## src/rtl/seq_gen_pkg.sv

```systemverilog
// seq_gen_pkg
// Shared constants for the seq_gen sequence generator:
//   - step mode encodings (hold, LFSR, ring, Johnson)
//   - rotate direction encodings
//   - maximal-length LFSR feedback masks for widths 3..8, expressed in the
//     generator's convention (bit i set means state bit i feeds the XOR,
//     and the feedback enters at bit 0 while the state shifts left)
package seq_gen_pkg;

  localparam logic [1:0] MODE_HOLD    = 2'b00;
  localparam logic [1:0] MODE_LFSR    = 2'b01;
  localparam logic [1:0] MODE_RING    = 2'b10;
  localparam logic [1:0] MODE_JOHNSON = 2'b11;

  localparam logic DIR_LEFT  = 1'b0;
  localparam logic DIR_RIGHT = 1'b1;

  // Maximal polynomials for common widths; widths outside 3..8 return zero
  // so a caller can tell that no default exists.
  function automatic logic [7:0] default_taps(input int unsigned width);
    logic [7:0] taps;
    case (width)
      32'd3:   taps = 8'b0000_0110;  // x^3+x^2+1
      32'd4:   taps = 8'b0000_1100;  // x^4+x^3+1
      32'd5:   taps = 8'b0001_0100;  // x^5+x^3+1
      32'd6:   taps = 8'b0011_0000;  // x^6+x^5+1
      32'd7:   taps = 8'b0110_0000;  // x^7+x^6+1
      32'd8:   taps = 8'b1011_1000;  // x^8+x^6+x^5+x^4+1
      default: taps = 8'b0000_0000;
    endcase
    return taps;
  endfunction

endpackage

```

## src/rtl/seq_gen_next.sv

```systemverilog
// seq_gen_next
// Purely combinational next-state function of the sequence generator.
// Ports:
//   ro        in  WIDTH  current state
//   mode      in  2      00 hold, 01 LFSR, 10 ring, 11 Johnson
//   dir       in  1      0 left, 1 right (ring/Johnson only)
//   next      out WIDTH  state after one step
//   is_lockup out 1      LFSR step from the all-zero state (next is RESET_STATE)
module seq_gen_next
  import seq_gen_pkg::*;
#(
  parameter int               WIDTH       = 5,
  parameter logic [WIDTH-1:0] TAPS        = 5'b10100,
  parameter logic [WIDTH-1:0] RESET_STATE = 5'b00001
) (
  input  logic [WIDTH-1:0] ro,
  input  logic [1:0]       mode,
  input  logic             dir,
  output logic [WIDTH-1:0] next,
  output logic             is_lockup
);

  // Select the stepped state for the current mode and direction
  always_comb begin
    next      = ro;
    is_lockup = 1'b0;
    case (mode)
      MODE_HOLD: begin
        next = ro;
      end
      MODE_LFSR: begin
        // All-zero is a fixed point of an XOR LFSR; escape it by reseeding.
        if (ro == {WIDTH{1'b0}}) begin
          next      = RESET_STATE;
          is_lockup = 1'b1;
        end else begin
          next = {ro[WIDTH-2:0], ^(ro & TAPS)};
        end
      end
      MODE_RING: begin
        if (dir == DIR_RIGHT) begin
          next = {ro[0], ro[WIDTH-1:1]};
        end else begin
          next = {ro[WIDTH-2:0], ro[WIDTH-1]};
        end
      end
      MODE_JOHNSON: begin
        if (dir == DIR_RIGHT) begin
          next = {~ro[0], ro[WIDTH-1:1]};
        end else begin
          next = {ro[WIDTH-2:0], ~ro[WIDTH-1]};
        end
      end
      default: begin
        next = ro;
      end
    endcase
  end

endmodule

```

## src/rtl/seq_gen.sv

```systemverilog
// seq_gen
// Loadable WIDTH-bit sequence generator with hold / LFSR / ring / Johnson
// stepping, seed-return detection, period measurement and LFSR lockup
// recovery. All outputs come straight from registers.
// Ports:
//   CLK      in  1        clock, rising edge
//   Reset_n  in  1        asynchronous active-low reset
//   Load     in  1        load inState as state and seed (beats Enable)
//   Enable   in  1        take one step this cycle
//   Mode     in  2        00 hold, 01 LFSR, 10 ring, 11 Johnson
//   Dir      in  1        0 left, 1 right (ring/Johnson only)
//   inState  in  WIDTH    load value
//   RO       out WIDTH    current state
//   Wrap     out 1        pulse: state just returned to the seed
//   Lockup   out 1        pulse: LFSR zero-state recovery happened
//   Period   out WIDTH+1  step count of the last completed cycle
module seq_gen
  import seq_gen_pkg::*;
#(
  parameter int               WIDTH       = 5,
  parameter logic [WIDTH-1:0] TAPS        = 5'b10100,
  parameter logic [WIDTH-1:0] RESET_STATE = 5'b00001
) (
  input  logic             CLK,
  input  logic             Reset_n,
  input  logic             Load,
  input  logic             Enable,
  input  logic [1:0]       Mode,
  input  logic             Dir,
  input  logic [WIDTH-1:0] inState,
  output logic [WIDTH-1:0] RO,
  output logic             Wrap,
  output logic             Lockup,
  output logic [WIDTH:0]   Period
);

  localparam logic [WIDTH:0] CNT_MAX  = {(WIDTH+1){1'b1}};
  localparam logic [WIDTH:0] CNT_ZERO = {(WIDTH+1){1'b0}};
  localparam logic [WIDTH:0] CNT_ONE  = {{WIDTH{1'b0}}, 1'b1};

  logic [WIDTH-1:0] ro_r;
  logic [WIDTH-1:0] seed_r;
  logic [WIDTH:0]   count_r;
  logic [WIDTH:0]   period_r;
  logic             wrap_r;
  logic             lockup_r;

  logic [WIDTH-1:0] next_s;
  logic             lockup_s;
  logic [WIDTH:0]   count_inc_s;
  logic             step_s;
  logic             seed_hit_s;

  seq_gen_next #(
    .WIDTH       (WIDTH),
    .TAPS        (TAPS),
    .RESET_STATE (RESET_STATE)
  ) u_next (
    .ro        (ro_r),
    .mode      (Mode),
    .dir       (Dir),
    .next      (next_s),
    .is_lockup (lockup_s)
  );

  // Step qualification, saturating count increment and seed-return detection
  always_comb begin
    step_s      = Enable && (Mode != MODE_HOLD);
    count_inc_s = (count_r == CNT_MAX) ? CNT_MAX : (count_r + CNT_ONE);
    // Once the counter has saturated the true period is unknown, so a
    // return to the seed is no longer reported.
    seed_hit_s  = (next_s == seed_r) && (count_r != CNT_MAX);
  end

  // State, seed, counter and pulse registers (Load beats Enable)
  always_ff @(posedge CLK or negedge Reset_n) begin
    if (!Reset_n) begin
      ro_r     <= RESET_STATE;
      seed_r   <= RESET_STATE;
      count_r  <= CNT_ZERO;
      period_r <= CNT_ZERO;
      wrap_r   <= 1'b0;
      lockup_r <= 1'b0;
    end else if (Load) begin
      ro_r     <= inState;
      seed_r   <= inState;
      count_r  <= CNT_ZERO;
      wrap_r   <= 1'b0;
      lockup_r <= 1'b0;
    end else if (step_s) begin
      ro_r <= next_s;
      if (lockup_s) begin
        count_r  <= CNT_ZERO;
        wrap_r   <= 1'b0;
        lockup_r <= 1'b1;
      end else if (seed_hit_s) begin
        period_r <= count_r + CNT_ONE;
        count_r  <= CNT_ZERO;
        wrap_r   <= 1'b1;
        lockup_r <= 1'b0;
      end else begin
        count_r  <= count_inc_s;
        wrap_r   <= 1'b0;
        lockup_r <= 1'b0;
      end
    end else begin
      wrap_r   <= 1'b0;
      lockup_r <= 1'b0;
    end
  end

  assign RO     = ro_r;
  assign Wrap   = wrap_r;
  assign Lockup = lockup_r;
  assign Period = period_r;

endmodule

```

## config.mk

```make
export PLATFORM = asap7
export DESIGN_NAME = seq_gen
export DESIGN_NICKNAME = d
export VERILOG_FILES = /design/src/rtl/seq_gen_pkg.sv /design/src/rtl/seq_gen_next.sv /design/src/rtl/seq_gen.sv
export SDC_FILE = /design/constraint.sdc
export NUM_CORES = 1
export LEC_CHECK = 0
export ABC_AREA = 1
export BUFFER_PORTS_ARGS = -buffer_cell BUFx4_ASAP7_75t_R
export CAP_MARGIN = 10
export CORE_MARGIN = 1.2
export CORE_UTILIZATION = 35
export CORNER = WC
export CTS_BUF_LIST = BUFx8_ASAP7_75t_R BUFx16f_ASAP7_75t_R
export CTS_CLUSTER_DIAMETER = 40
export DETAILED_ROUTE_END_ITERATION = 16
export GPL_TIMING_DRIVEN = 1
export PLACE_DENSITY_LB_ADDON = 0.12
export SYNTH_ARGS = -nofsm -noshare
export SYNTH_HDL_FRONTEND = slang
export SYNTH_HIERARCHICAL = 1
export SYNTH_MINIMUM_KEEP_SIZE = 0
export SYNTH_SLANG_ARGS = --single-unit
```

## constraint.sdc

```tcl
# times in ps, capacitances in fF
create_clock -name CLK -period 1250 [get_ports CLK]
set_input_delay 187.5 -clock CLK [delete_from_list [all_inputs] [get_ports CLK]]
set_output_delay 187.5 -clock CLK [all_outputs]
set_load 2 [all_outputs]
```

==> flow_summary.json, run 1 <==
{
  "status": "finished, final reports clean",
  "ir_worst_vdd_mv": 0.458,
  "post-route-period-util_pct": 43.6,
  "clockPowerShare_pct": 21.6,
  "tritoncts_num_sinks": 24,
  "core_area_um2": 67.8,
  "worstSkewPairLatency_ps": 64,
  "timing_max_transition_violations_final": 0,
  "total_setup_buffers_inserted_after_cts": 0,
  "xor_and_xnor_area_share_after_synthesis_pct": 3.86,
  "crit_start": "Mode[0]",
  "seq_power_share_pct": 35.1,
  "hold_violations": 0,
  "worstHoldPathType": "reg2reg",
  "p_leak_nw": 276,
  "synth_top_flop_cell": "DFFASRHQNx1_ASAP7_75t_R",
  "power.share.switching_pct": 37.4,
  "finalCriticalPeriod_ps": 545,
  "top_area_cells_in_the_synthesized_netlist": "DFFASRHQNx1_ASAP7_75t_R (37%), OAI21x1_ASAP7_75t_R (8.4%), NAND2x1_ASAP7_75t_R (5.6%), INVx1_ASAP7_75t_R (4.6%), NOR2x1_ASAP7_75t_R (4.2%)",
  "power_density_nw_per_um2": 1790,
  "timing.slew.headroom_pct": 60.5,
  "totalNegativeSetupSlack_ps": 0,
  "die_width_um": 10.8,
  "post_synth_num_cell_types": 28,
  "synth_seq_area_share_pct": 36.5,
  "timing_worst_setup_path_type": "in2reg",
  "slowest_stage": "OA22x2_ASAP7_75t_R",
  "r2r.worst_path.cells": 12,
  "setup.worst_path.start_class": "primary input",
  "dp_slack_ps": 635,
  "worstPathCellList": "BUFx4 > INVx2 > NOR2x2 > AOI22x1 > NAND2x1 > OA22x2 > NAND2x1 > NOR2x2 > NAND2x2 > NAND2x2 > AOI21x1",
  "number_of_instances_in_the_synthesized_netlist": 177,
  "cts_resized": 0,
  "cts_hold_buffers": 0,
  "portBuffers": 24,
  "top_level_ports": 25,
  "synthDominantAreaCellType": "DFFASRHQNx1_ASAP7_75t_R",
  "worst_slew_pin_slew_ps": 126,
  "dr_total_vias": 1614,
  "critical_path.endpoint": "count_r[5]",
  "synthesis.area_per_instance_um2": 0.141,
  "r2r_setup_slack_ps": 724,
  "netlist.area_leader.share_pct": 36.5,
  "r2r-start": "RO[2]",
  "power_switching_mw": 0.0202,
  "flow.area_growth_from_synthesis_pct": 21.0,
  "combinationalPowerShare_pct": 43.3,
  "post-route-worst-setup-slack_ps": 705,
  "stdcell_count": 284,
  "power_mw": 0.0541,
  "dr.pass1.iters": 4,
  "chipHeight_um": 10.8,
  "wl_um": 438,
  "reg2reg_to": "count_r[5]",
  "grt_pass1_wl_um": 747,
  "crit_path_max_fanout": 8,
  "worst-endpoint-arrival_ps": 579,
  "detail_route.vias_per_cell": 5.68,
  "max_stage_delay_ps": 46,
  "maxCapViolCount": 0,
  "floorplan.initialDensity_pct": 36.8,
  "synth_compound_area_share_pct": 22.8,
  "cts_tree": "done",
  "drcViolationCount": 0,
  "post_synth_most_frequent_cells": "INVx1_ASAP7_75t_R (26), DFFASRHQNx1_ASAP7_75t_R (24), OAI21x1_ASAP7_75t_R (18), NAND2x1_ASAP7_75t_R (16), NOR2x1_ASAP7_75t_R (12)",
  "drt_iter0_markers": 33,
  "globalRouteTotalUtil_pct": 4.76,
  "yosysWarnings": 33,
  "first_global_vias": 1541,
  "htreeDepth": 1,
  "cts_root_buf": "BUFx8_ASAP7_75t_R",
  "cts-root-to-sink-buffers": 2,
  "globalRoute.totalOverflow": 0,
  "clock_slew_at_reported_path_ffs_ps": 24,
  "diodes": 0,
  "fmaxAchievable_ghz": 1.84,
  "post_synth_and_or_nand_nor_area_fraction_pct": 28.6,
  "synth-async-reset-ratio_pct": 100,
  "placed_insts": 281,
  "synth_fa_ha_area_share_pct": 0,
  "dpl_hpwl_um": 352,
  "setup_viol": 0,
  "combinational_family_with_the_most_area_after_synthesis": "simple AND/OR/NAND/NOR gates",
  "grt_setup_unrepaired": "false",
  "design_area_final_um2": 30.2,
  "clock_buffers_created_by_tritoncts": 3,
  "wire_length_per_cell_after_detailed_routing_um": 1.54,
  "yosysMostFrequentCell": "INVx1_ASAP7_75t_R",
  "placement.cell_area_um2": 29.6,
  "mappedNetlistArea_um2": 24.9,
  "ant_nets": 0,
  "ys_seq_elements": 24,
  "worst_hold_check_slack_ps": 96.5,
  "post_route_cells_drive_above_1_share_pct": 30.8,
  "gp_congestion": 0.527,
  "cell_internal_pwr_mw": 0.0336,
  "timing.critical_path.required_ps": 1284,
  "utilization_pct": 44.5,
  "placementRows": 30,
  "fp.dieArea_um2": 117,
  "worst_setup_path_end_kind": "register",
  "grt_start_max_net_pins": 25,
  "finClkSkew_ps": 2.41,
  "final_nets": 238
}
## sequential cells by signal (all words and copies together), names as in the netlist
name     cells
RO           5
count_r      6
Period       6
Lockup       1
Wrap         1
seed_r       5
## cell families (layout without fill, tap and decap cells)
| logic type | after synthesis | in the layout |
|---|---|---|
| buffers and inverters | 35 | 59 |
| other | 1 | 24 |
| XOR/XNOR | 6 | 6 |
| AO/OA/AOI/OAI | 49 | 49 |
| flip-flops | 24 | 24 |
| AND/OR/NAND/NOR | 62 | 62 |
## cell type report
cell class,count,area [um2]
clock buffers,3,0.525
fillers,353,37.6
inverters,32,1.52
multi-input cells,117,13.8
flip-flops and latches,24,9.10
well taps,60,1.75
tie cells,24,1.05
repair buffers,24,2.45
## worst min-delay path by stage
| stage | from | endpoint | depth (start not counted) |
|---|---|---|---|
| detailed placement | Period[4] | Period[4] | 3 |
| finish | Period[5] | Period[5] | 3 |
| global route | Period[0] | Period[0] | 3 |
| CTS | Period[4] | Period[4] | 3 |
| global placement | Period[0] | Period[0] | 3 |
| floorplan | seed_r[3] | seed_r[3] | 2 |
## power groups by stage
stage	clock network (mW)	logic [mW]	registers (mW)
2_1_floorplan	0	0.0181	0.0191
3_3_place_gp	0	0.0237	0.0193
3_5_place_dp	0	0.0236	0.0193
4_1_cts	0.0120	0.0236	0.0190
5_1_grt	0.0125	0.0248	0.0192
6_report	0.0117	0.0234	0.0190
## metal layers
| layer | wire length [um] | global-route usage, % |
|---|---|---|
| M7 | 0 | 0 |
| M6 | 0 | 0 |
| M5 | 15 | 1.72 |
| M4 | 38 | 1.26 |
| M3 | 195 | 8.28 |
| M2 | 189 | 12.1 |
## cell usage in the layout, fill, tap and decap left out
master / instances
AND2x2_ASAP7_75t_R: 11
AOI22x1_ASAP7_75t_R: 4
NAND3x2_ASAP7_75t_R: 1
XOR2x2_ASAP7_75t_R: 6
INVx4_ASAP7_75t_R: 1
BUFx8_ASAP7_75t_R: 3
AOI21x1_ASAP7_75t_R: 6
NAND2x1_ASAP7_75t_R: 16
OR3x1_ASAP7_75t_R: 2
AO221x1_ASAP7_75t_R: 5
NOR3x2_ASAP7_75t_R: 2
OA21x2_ASAP7_75t_R: 4
OA22x2_ASAP7_75t_R: 1
OAI22x1_ASAP7_75t_R: 1
TIEHIx1_ASAP7_75t_R: 24
DFFASRHQNx1_ASAP7_75t_R: 24
NAND3x1_ASAP7_75t_R: 6
BUFx4_ASAP7_75t_R: 24
NAND2x2_ASAP7_75t_R: 5
INVx1_ASAP7_75t_R: 26
INVx2_ASAP7_75t_R: 5
OAI21x1_ASAP7_75t_R: 18
NOR2x2_ASAP7_75t_R: 5
AO21x1_ASAP7_75t_R: 10
AND2x4_ASAP7_75t_R: 1
NOR2x1_ASAP7_75t_R: 12
AND3x1_ASAP7_75t_R: 1
## critical path, delay by kind of cell
kind	cells	cell delay, ps
AOI/OAI and AO/OA	3	99
and+or+nand+nor	6	217
buffers and inverters	2	73
Note: power is estimated with default switching activity, not from simulation.
==> run 2: changes to the inputs <==
Settings changed: ABC_AREA 1 to 0.
Clock period 1250 ps to 540 ps, I/O delays scaled along.
==> run 2 against run 1 <==
Compared with the run above: worst hold slack lost 68 ps; synthesized cell count shrank 1.1%; register-to-register slack lost 720 ps; combinational power grew 100%; sequential cell count is the same; clock power grew to 2.8 times the previous value; critical endpoint is now count_r[3]; critical path type is now reg2reg; total power grew 130%.
==> flow_summary.json, run 2 <==
{
  "cts-root-to-sink-buffers": 2,
  "synthesis.area_per_instance_um2": 0.136,
  "setup.worst_path.start_class": "register",
  "number_of_instances_in_the_synthesized_netlist": 175,
  "reg2reg_to": "count_r[3]",
  "final_nets": 234,
  "yosysMostFrequentCell": "INVx1_ASAP7_75t_R",
  "worst-endpoint-arrival_ps": 576,
  "detail_route.vias_per_cell": 5.91,
  "finClkSkew_ps": 2.77,
  "r2r-start": "RO[4]",
  "xor_and_xnor_area_share_after_synthesis_pct": 6.76,
  "fmaxAchievable_ghz": 1.86,
  "setup_viol": 0,
  "post_synth_most_frequent_cells": "INVx1_ASAP7_75t_R (27), DFFASRHQNx1_ASAP7_75t_R (24), OA21x2_ASAP7_75t_R (15), AO21x1_ASAP7_75t_R (11), OR2x2_ASAP7_75t_R (11)",
  "r2r.worst_path.cells": 9,
  "grt_setup_unrepaired": "true",
  "top_area_cells_in_the_synthesized_netlist": "DFFASRHQNx1_ASAP7_75t_R (38%), OA21x2_ASAP7_75t_R (6.4%), INVx1_ASAP7_75t_R (5.0%), BUFx6f_ASAP7_75t_R (4.9%), XOR2x2_ASAP7_75t_R (4.7%)",
  "portBuffers": 24,
  "finalCriticalPeriod_ps": 538,
  "power_density_nw_per_um2": 4330,
  "worst_slew_pin_slew_ps": 146,
  "first_global_vias": 1555,
  "post_synth_num_cell_types": 33,
  "mappedNetlistArea_um2": 23.7,
  "ys_seq_elements": 24,
  "cts_tree": "done",
  "post_synth_and_or_nand_nor_area_fraction_pct": 19.3,
  "clock_buffers_created_by_tritoncts": 3,
  "htreeDepth": 1,
  "ir_worst_vdd_mv": 1.02,
  "grt_pass1_wl_um": 710,
  "timing.slew.headroom_pct": 54.3,
  "timing_max_transition_violations_final": 0,
  "floorplan.initialDensity_pct": 37.2,
  "hold_violations": 0,
  "synthDominantAreaCellType": "DFFASRHQNx1_ASAP7_75t_R",
  "post-route-period-util_pct": 99.6,
  "drt_iter0_markers": 33,
  "status": "finished, final reports clean",
  "power_mw": 0.124,
  "clock_slew_at_reported_path_ffs_ps": 24,
  "r2r_setup_slack_ps": 2,
  "combinational_family_with_the_most_area_after_synthesis": "compound AO/OA/AOI/OAI gates",
  "top_level_ports": 25,
  "worst_setup_path_end_kind": "register",
  "p_leak_nw": 294,
  "tritoncts_num_sinks": 24,
  "placementRows": 29,
  "total_setup_buffers_inserted_after_cts": 0,
  "grt_start_max_net_pins": 25,
  "synth_compound_area_share_pct": 23.2,
  "diodes": 0,
  "dr.pass1.iters": 2,
  "worstHoldPathType": "in2async",
  "die_width_um": 10.6,
  "maxCapViolCount": 0,
  "globalRoute.totalOverflow": 0,
  "cts_root_buf": "BUFx8_ASAP7_75t_R",
  "post-route-worst-setup-slack_ps": 1.92,
  "wire_length_per_cell_after_detailed_routing_um": 1.58,
  "cts_resized": 0,
  "mostFrequentLayoutCell": "INVx1_ASAP7_75t_R",
  "synth_fa_ha_area_share_pct": 0,
  "core_area_um2": 63.8,
  "worstSkewPairLatency_ps": 65,
  "cts_hold_buffers": 0,
  "most-common-layout-cells": "INVx1_ASAP7_75t_R (26), DFFASRHQNx1_ASAP7_75t_R (24), TIEHIx1_ASAP7_75t_R (24), BUFx4_ASAP7_75t_R (24), OA21x2_ASAP7_75t_R (15)",
  "crit_path_max_fanout": 6,
  "flow.area_growth_from_synthesis_pct": 20.8,
  "synth_seq_area_share_pct": 38.3,
  "fp.dieArea_um2": 113,
  "timing_worst_setup_path_type": "reg2reg",
  "globalRouteTotalUtil_pct": 4.91,
  "wl_um": 441,
  "fillers": 343,
  "netlist.area_leader.share_pct": 38.3,
  "chipHeight_um": 10.6,
  "ant_nets": 0,
  "synth-async-reset-ratio_pct": 100,
  "yosysWarnings": 33,
  "synth_top_flop_cell": "DFFASRHQNx1_ASAP7_75t_R",
  "drcViolationCount": 0,
  "timing.critical_path.required_ps": 578,
  "dr_total_vias": 1648,
  "dpl_hpwl_um": 335,
  "post_route_cells_drive_above_1_share_pct": 41.2,
  "dp_slack_ps": -1.57,
  "gp_congestion": 0.532
}
run 2: final cells by class:
cell class              count  area (um2)  area share (%)
tie cells                  24        1.05            3.66
inverters                  28        1.25            4.37
multi-input cells         108        11.7            40.8
repair buffers             33        3.19            11.1
well taps                  58        1.69            5.90
flip-flops and latches     24        9.10            31.7
clock buffers               4       0.700            2.44
run 2: worst max-delay path, stage by stage (launching register included):
cell and delay [ps]:
DFFASRHQNx1_ASAP7_75t_R 106, INVx2_ASAP7_75t_R 32, NOR2x2_ASAP7_75t_R 17, AO32x1_ASAP7_75t_R 46, OR3x1_ASAP7_75t_R 46, OR2x2_ASAP7_75t_R 39
XOR2x2_ASAP7_75t_R 40, OA211x2_ASAP7_75t_R 63, AOI211x1_ASAP7_75t_R 59, OA211x2_ASAP7_75t_R 61
run 2: metal layers:
metal	part of all wire, %	track usage [%]	wire length [um]	vias to the layer above
M1	-	-	-	648
M2	45	11.7	200	917
M3	45	9.15	199	67
M4	6.6	1.58	29	16
M5	2.7	1.56	12	0
M6	0	0	0	0
M7	0	0	0	-
run 2: per-stage QoR:
step                area [um2]  std cells  hold WS [ps]  util, %  TNS [ps]
detailed placement        28.0        275          85.5     43.8     -4.79
CTS                       28.7        279          28.2     44.9         0
global placement          28.0        275          84.5     43.8     -3.88
global route              28.7        279          29.9     44.9     -60.5
finish                    28.7        279          28.9     44.9         0
floorplan                 24.8        198          38.2        -      -168
run 2: worst max path at each step:
| stage | start | to | slack (ps) |
|---|---|---|---|
| 3_3_place_gp | Mode[1] | count_r[1] | -1 |
| 6_report | RO[4] | count_r[3] | 2 |
| 2_1_floorplan | RO[4] | count_r[0] | -36 |
| 3_5_place_dp | Mode[1] | count_r[3] | -2 |
| 4_1_cts | RO[4] | count_r[3] | 6 |
| 5_1_grt | RO[4] | count_r[4] | -14 |
run 2: power breakdown:
group / total [mW] / internal, mW / leakage (nW) / switching [mW]
clock network: 0.0325 / 0.0197 / 13.2 / 0.0129
registers: 0.0442 / 0.0397 / 54.8 / 0.00445
logic: 0.0474 / 0.0254 / 226 / 0.0218
run 2: cell families after synthesis:
kind of cell | count (synthesis)
compound gates | 50
simple gates | 48
buf+inv | 42
flops | 24
xor+xnor | 10
other cells | 1
==> run 3: changes to the inputs <==
Settings changed: CELL_PAD_IN_SITES_DETAIL_PLACEMENT set to 0, CELL_PAD_IN_SITES_GLOBAL_PLACEMENT set to 1, PLACE_DENSITY_LB_ADDON 0.12 to 0.08.
==> run 3 against run 2 <==
Compared with the run above: highest routed layer unchanged; count of clock-buffer cells in the layout stayed put; die area stayed put; final area hardly changed; sequential cell count stayed put; combinational power hardly changed; critical endpoint is now count_r[1]; first-iteration DRC count is 3.0% lower; critical path depth is 1 lower; maximum frequency is 1.9% higher; core utilization hardly changed; clock skew is 0.64 ps higher; total power hardly changed.
==> flow_summary.json, run 3 (same netlist as run 2, synthesis figures left out) <==
{
  "status": "finished, final reports clean",
  "portBuffers": 24,
  "cts_tree": "done",
  "worst_setup_path_end_kind": "register",
  "grt_start_max_net_pins": 25,
  "r2r-start": "RO[1]",
  "clock_slew_at_reported_path_ffs_ps": 25,
  "fmaxAchievable_ghz": 1.89,
  "worst_slew_pin_slew_ps": 145,
  "setup.worst_path.start_class": "register",
  "slowest_stage": "DFFASRHQNx1_ASAP7_75t_R",
  "seq_area_um2": 9.10,
  "floorplan.initialDensity_pct": 37.2,
  "seq_power_share_pct": 35.8,
  "placementRows": 29,
  "drt_iter0_markers": 32,
  "combinationalPowerShare_pct": 38.0,
  "globalRoute.totalOverflow": 0,
  "tritoncts_num_sinks": 24,
  "post_route_cells_drive_above_1_share_pct": 40.7,
  "worstSkewPairLatency_ps": 65,
  "drcViolationCount": 0,
  "ir_worst_vdd_mv": 1.10,
  "crit_path_max_fanout": 6,
  "dr.pass1.iters": 2,
  "finalCriticalPeriod_ps": 528,
  "dpl_hpwl_um": 337,
  "hold_violations": 0,
  "final_nets": 234,
  "power.share.switching_pct": 31.5,
  "worst-endpoint-arrival_ps": 566,
  "most-common-layout-cells": "INVx1_ASAP7_75t_R (26), DFFASRHQNx1_ASAP7_75t_R (24), TIEHIx1_ASAP7_75t_R (24), BUFx4_ASAP7_75t_R (24), OA21x2_ASAP7_75t_R (15)",
  "chipHeight_um": 10.6,
  "timing.slew.headroom_pct": 54.7,
  "cell_internal_pwr_mw": 0.0846,
  "max_stage_delay_ps": 93,
  "routed-wl-m4_um": 34,
  "dr_total_vias": 1680,
  "diodes": 0,
  "worstHoldPathType": "in2async",
  "power_mw": 0.124,
  "timing_max_transition_violations_final": 0,
  "crit_start": "RO[1]",
  "mostFrequentLayoutCell": "INVx1_ASAP7_75t_R",
  "detail_route.wirelength.m2_um": 202,
  "worstPathCellList": "INVx1 > AO32x1 > OR3x1 > OR2x2 > XOR2x2 > OA211x2 > AOI211x1 > OA211x2",
  "die_width_um": 10.6,
  "grt_pass1_wl_um": 745,
  "gp_congestion": 0.520,
  "wire_length_per_cell_after_detailed_routing_um": 1.62,
  "power_switching_mw": 0.0391,
  "top_level_ports": 25,
  "detailroute.wirelength.m3_um": 202,
  "cts_root_buf": "BUFx8_ASAP7_75t_R",
  "cts-root-to-sink-buffers": 2,
  "post-route-period-util_pct": 97.8,
  "design_area_final_um2": 28.7,
  "maxCapViolCount": 0,
  "detail_route.vias_per_cell": 6.02,
  "fillers": 355,
  "power_density_nw_per_um2": 4320,
  "setup_viol": 0,
  "timing_worst_setup_path_type": "reg2reg",
  "wl_um": 452,
  "worst_path_dominant_cell_family": "compound AO/OA/AOI/OAI gates",
  "flow.area_growth_from_synthesis_pct": 20.9,
  "totalNegativeSetupSlack_ps": 0,
  "p_leak_nw": 294,
  "finClkSkew_ps": 3.41,
  "ant_nets": 0,
  "timing.critical_path.required_ps": 578,
  "core_area_um2": 63.8,
  "first_global_vias": 1557,
  "crit_top_cell": "OA211x2_ASAP7_75t_R",
  "clock_buffers_created_by_tritoncts": 3,
  "clockPowerShare_pct": 26.2,
  "placement.cell_area_um2": 27.9,
  "cp.buffers_inverters": 1,
  "multi_input_comb_area_um2": 11.7,
  "fp.dieArea_um2": 113,
  "globalRouteTotalUtil_pct": 5.04,
  "htreeDepth": 1
}
run 3: worst register-to-register path, stage delays in order, from the launching register on:
cell                     delay (ps)
DFFASRHQNx1_ASAP7_75t_R          93
INVx1_ASAP7_75t_R                45
AO32x1_ASAP7_75t_R               56
OR3x1_ASAP7_75t_R                46
OR2x2_ASAP7_75t_R                40
XOR2x2_ASAP7_75t_R               40
OA211x2_ASAP7_75t_R              62
AOI211x1_ASAP7_75t_R             58
OA211x2_ASAP7_75t_R              61
run 3: area by class of cell:
type	count	share of cell area (%)
flip-flops and latches	24	31.7
inverters	28	4.37
multi-input cells	108	40.7
tie cells	24	3.66
repair buffers	33	11.2
well taps	58	5.89
clock buffers	4	2.44
run 3: path summary, 6_finish.rpt:
path / to / slack (ps) / cells past startpoint
worst max-delay path: count_r[1] / 12 / 8
worst min-delay path: seed_r[2] / 27 / 1
worst max register to register: count_r[1] / 12 / 8
min in group CLK: RO[1] / 81 / 2
worst min register to register: Period[5] / 83 / 1
max in group asynchronous: RO[0] / 455 / 1
run 3: through the flow:
| stage | util, % | hold slack [ps] | cells | setup slack [ps] |
|---|---|---|---|---|
| 3_3_place_gp | 43.7 | 84.9 | 274 | 2.38 |
| 5_1_grt | 44.9 | 29.5 | 279 | -1.77 |
| 6_report | 44.9 | 26.6 | 279 | 11.9 |
| 3_5_place_dp | 43.7 | 84.5 | 274 | 5.61 |
| 2_1_floorplan | - | 38.2 | 198 | -35.8 |
| 4_1_cts | 44.8 | 29.0 | 278 | 6.70 |
run 3: timing repair:
action                     in CTS  in global routing
setup buffers                   0                  1
hold buffers                    0                  0
gates resized for setup         0                  1
setup endpoints to repair       0                  5
run 3: metal layers:
layer / GRT usage (%) / part of all wire (%) / vias up
M1: - / - / 648
M2: 12.5 / 45 / 931
M3: 9.37 / 45 / 82
M4: 1.58 / 7.5 / 19
M5: 1.19 / 2.9 / 0
M6: 0 / 0 / 0
M7: 0 / 0 / -
run 3: power by group through the flow:
stage	clock network (mW)	logic [mW]	registers [mW]
after CTS	0.0330	0.0471	0.0444
final	0.0325	0.0471	0.0444
after global placement	0	0.0466	0.0450
after global routing	0.0343	0.0499	0.0447
after floorplan	0	0.0387	0.0443
after detailed placement	0	0.0469	0.0452
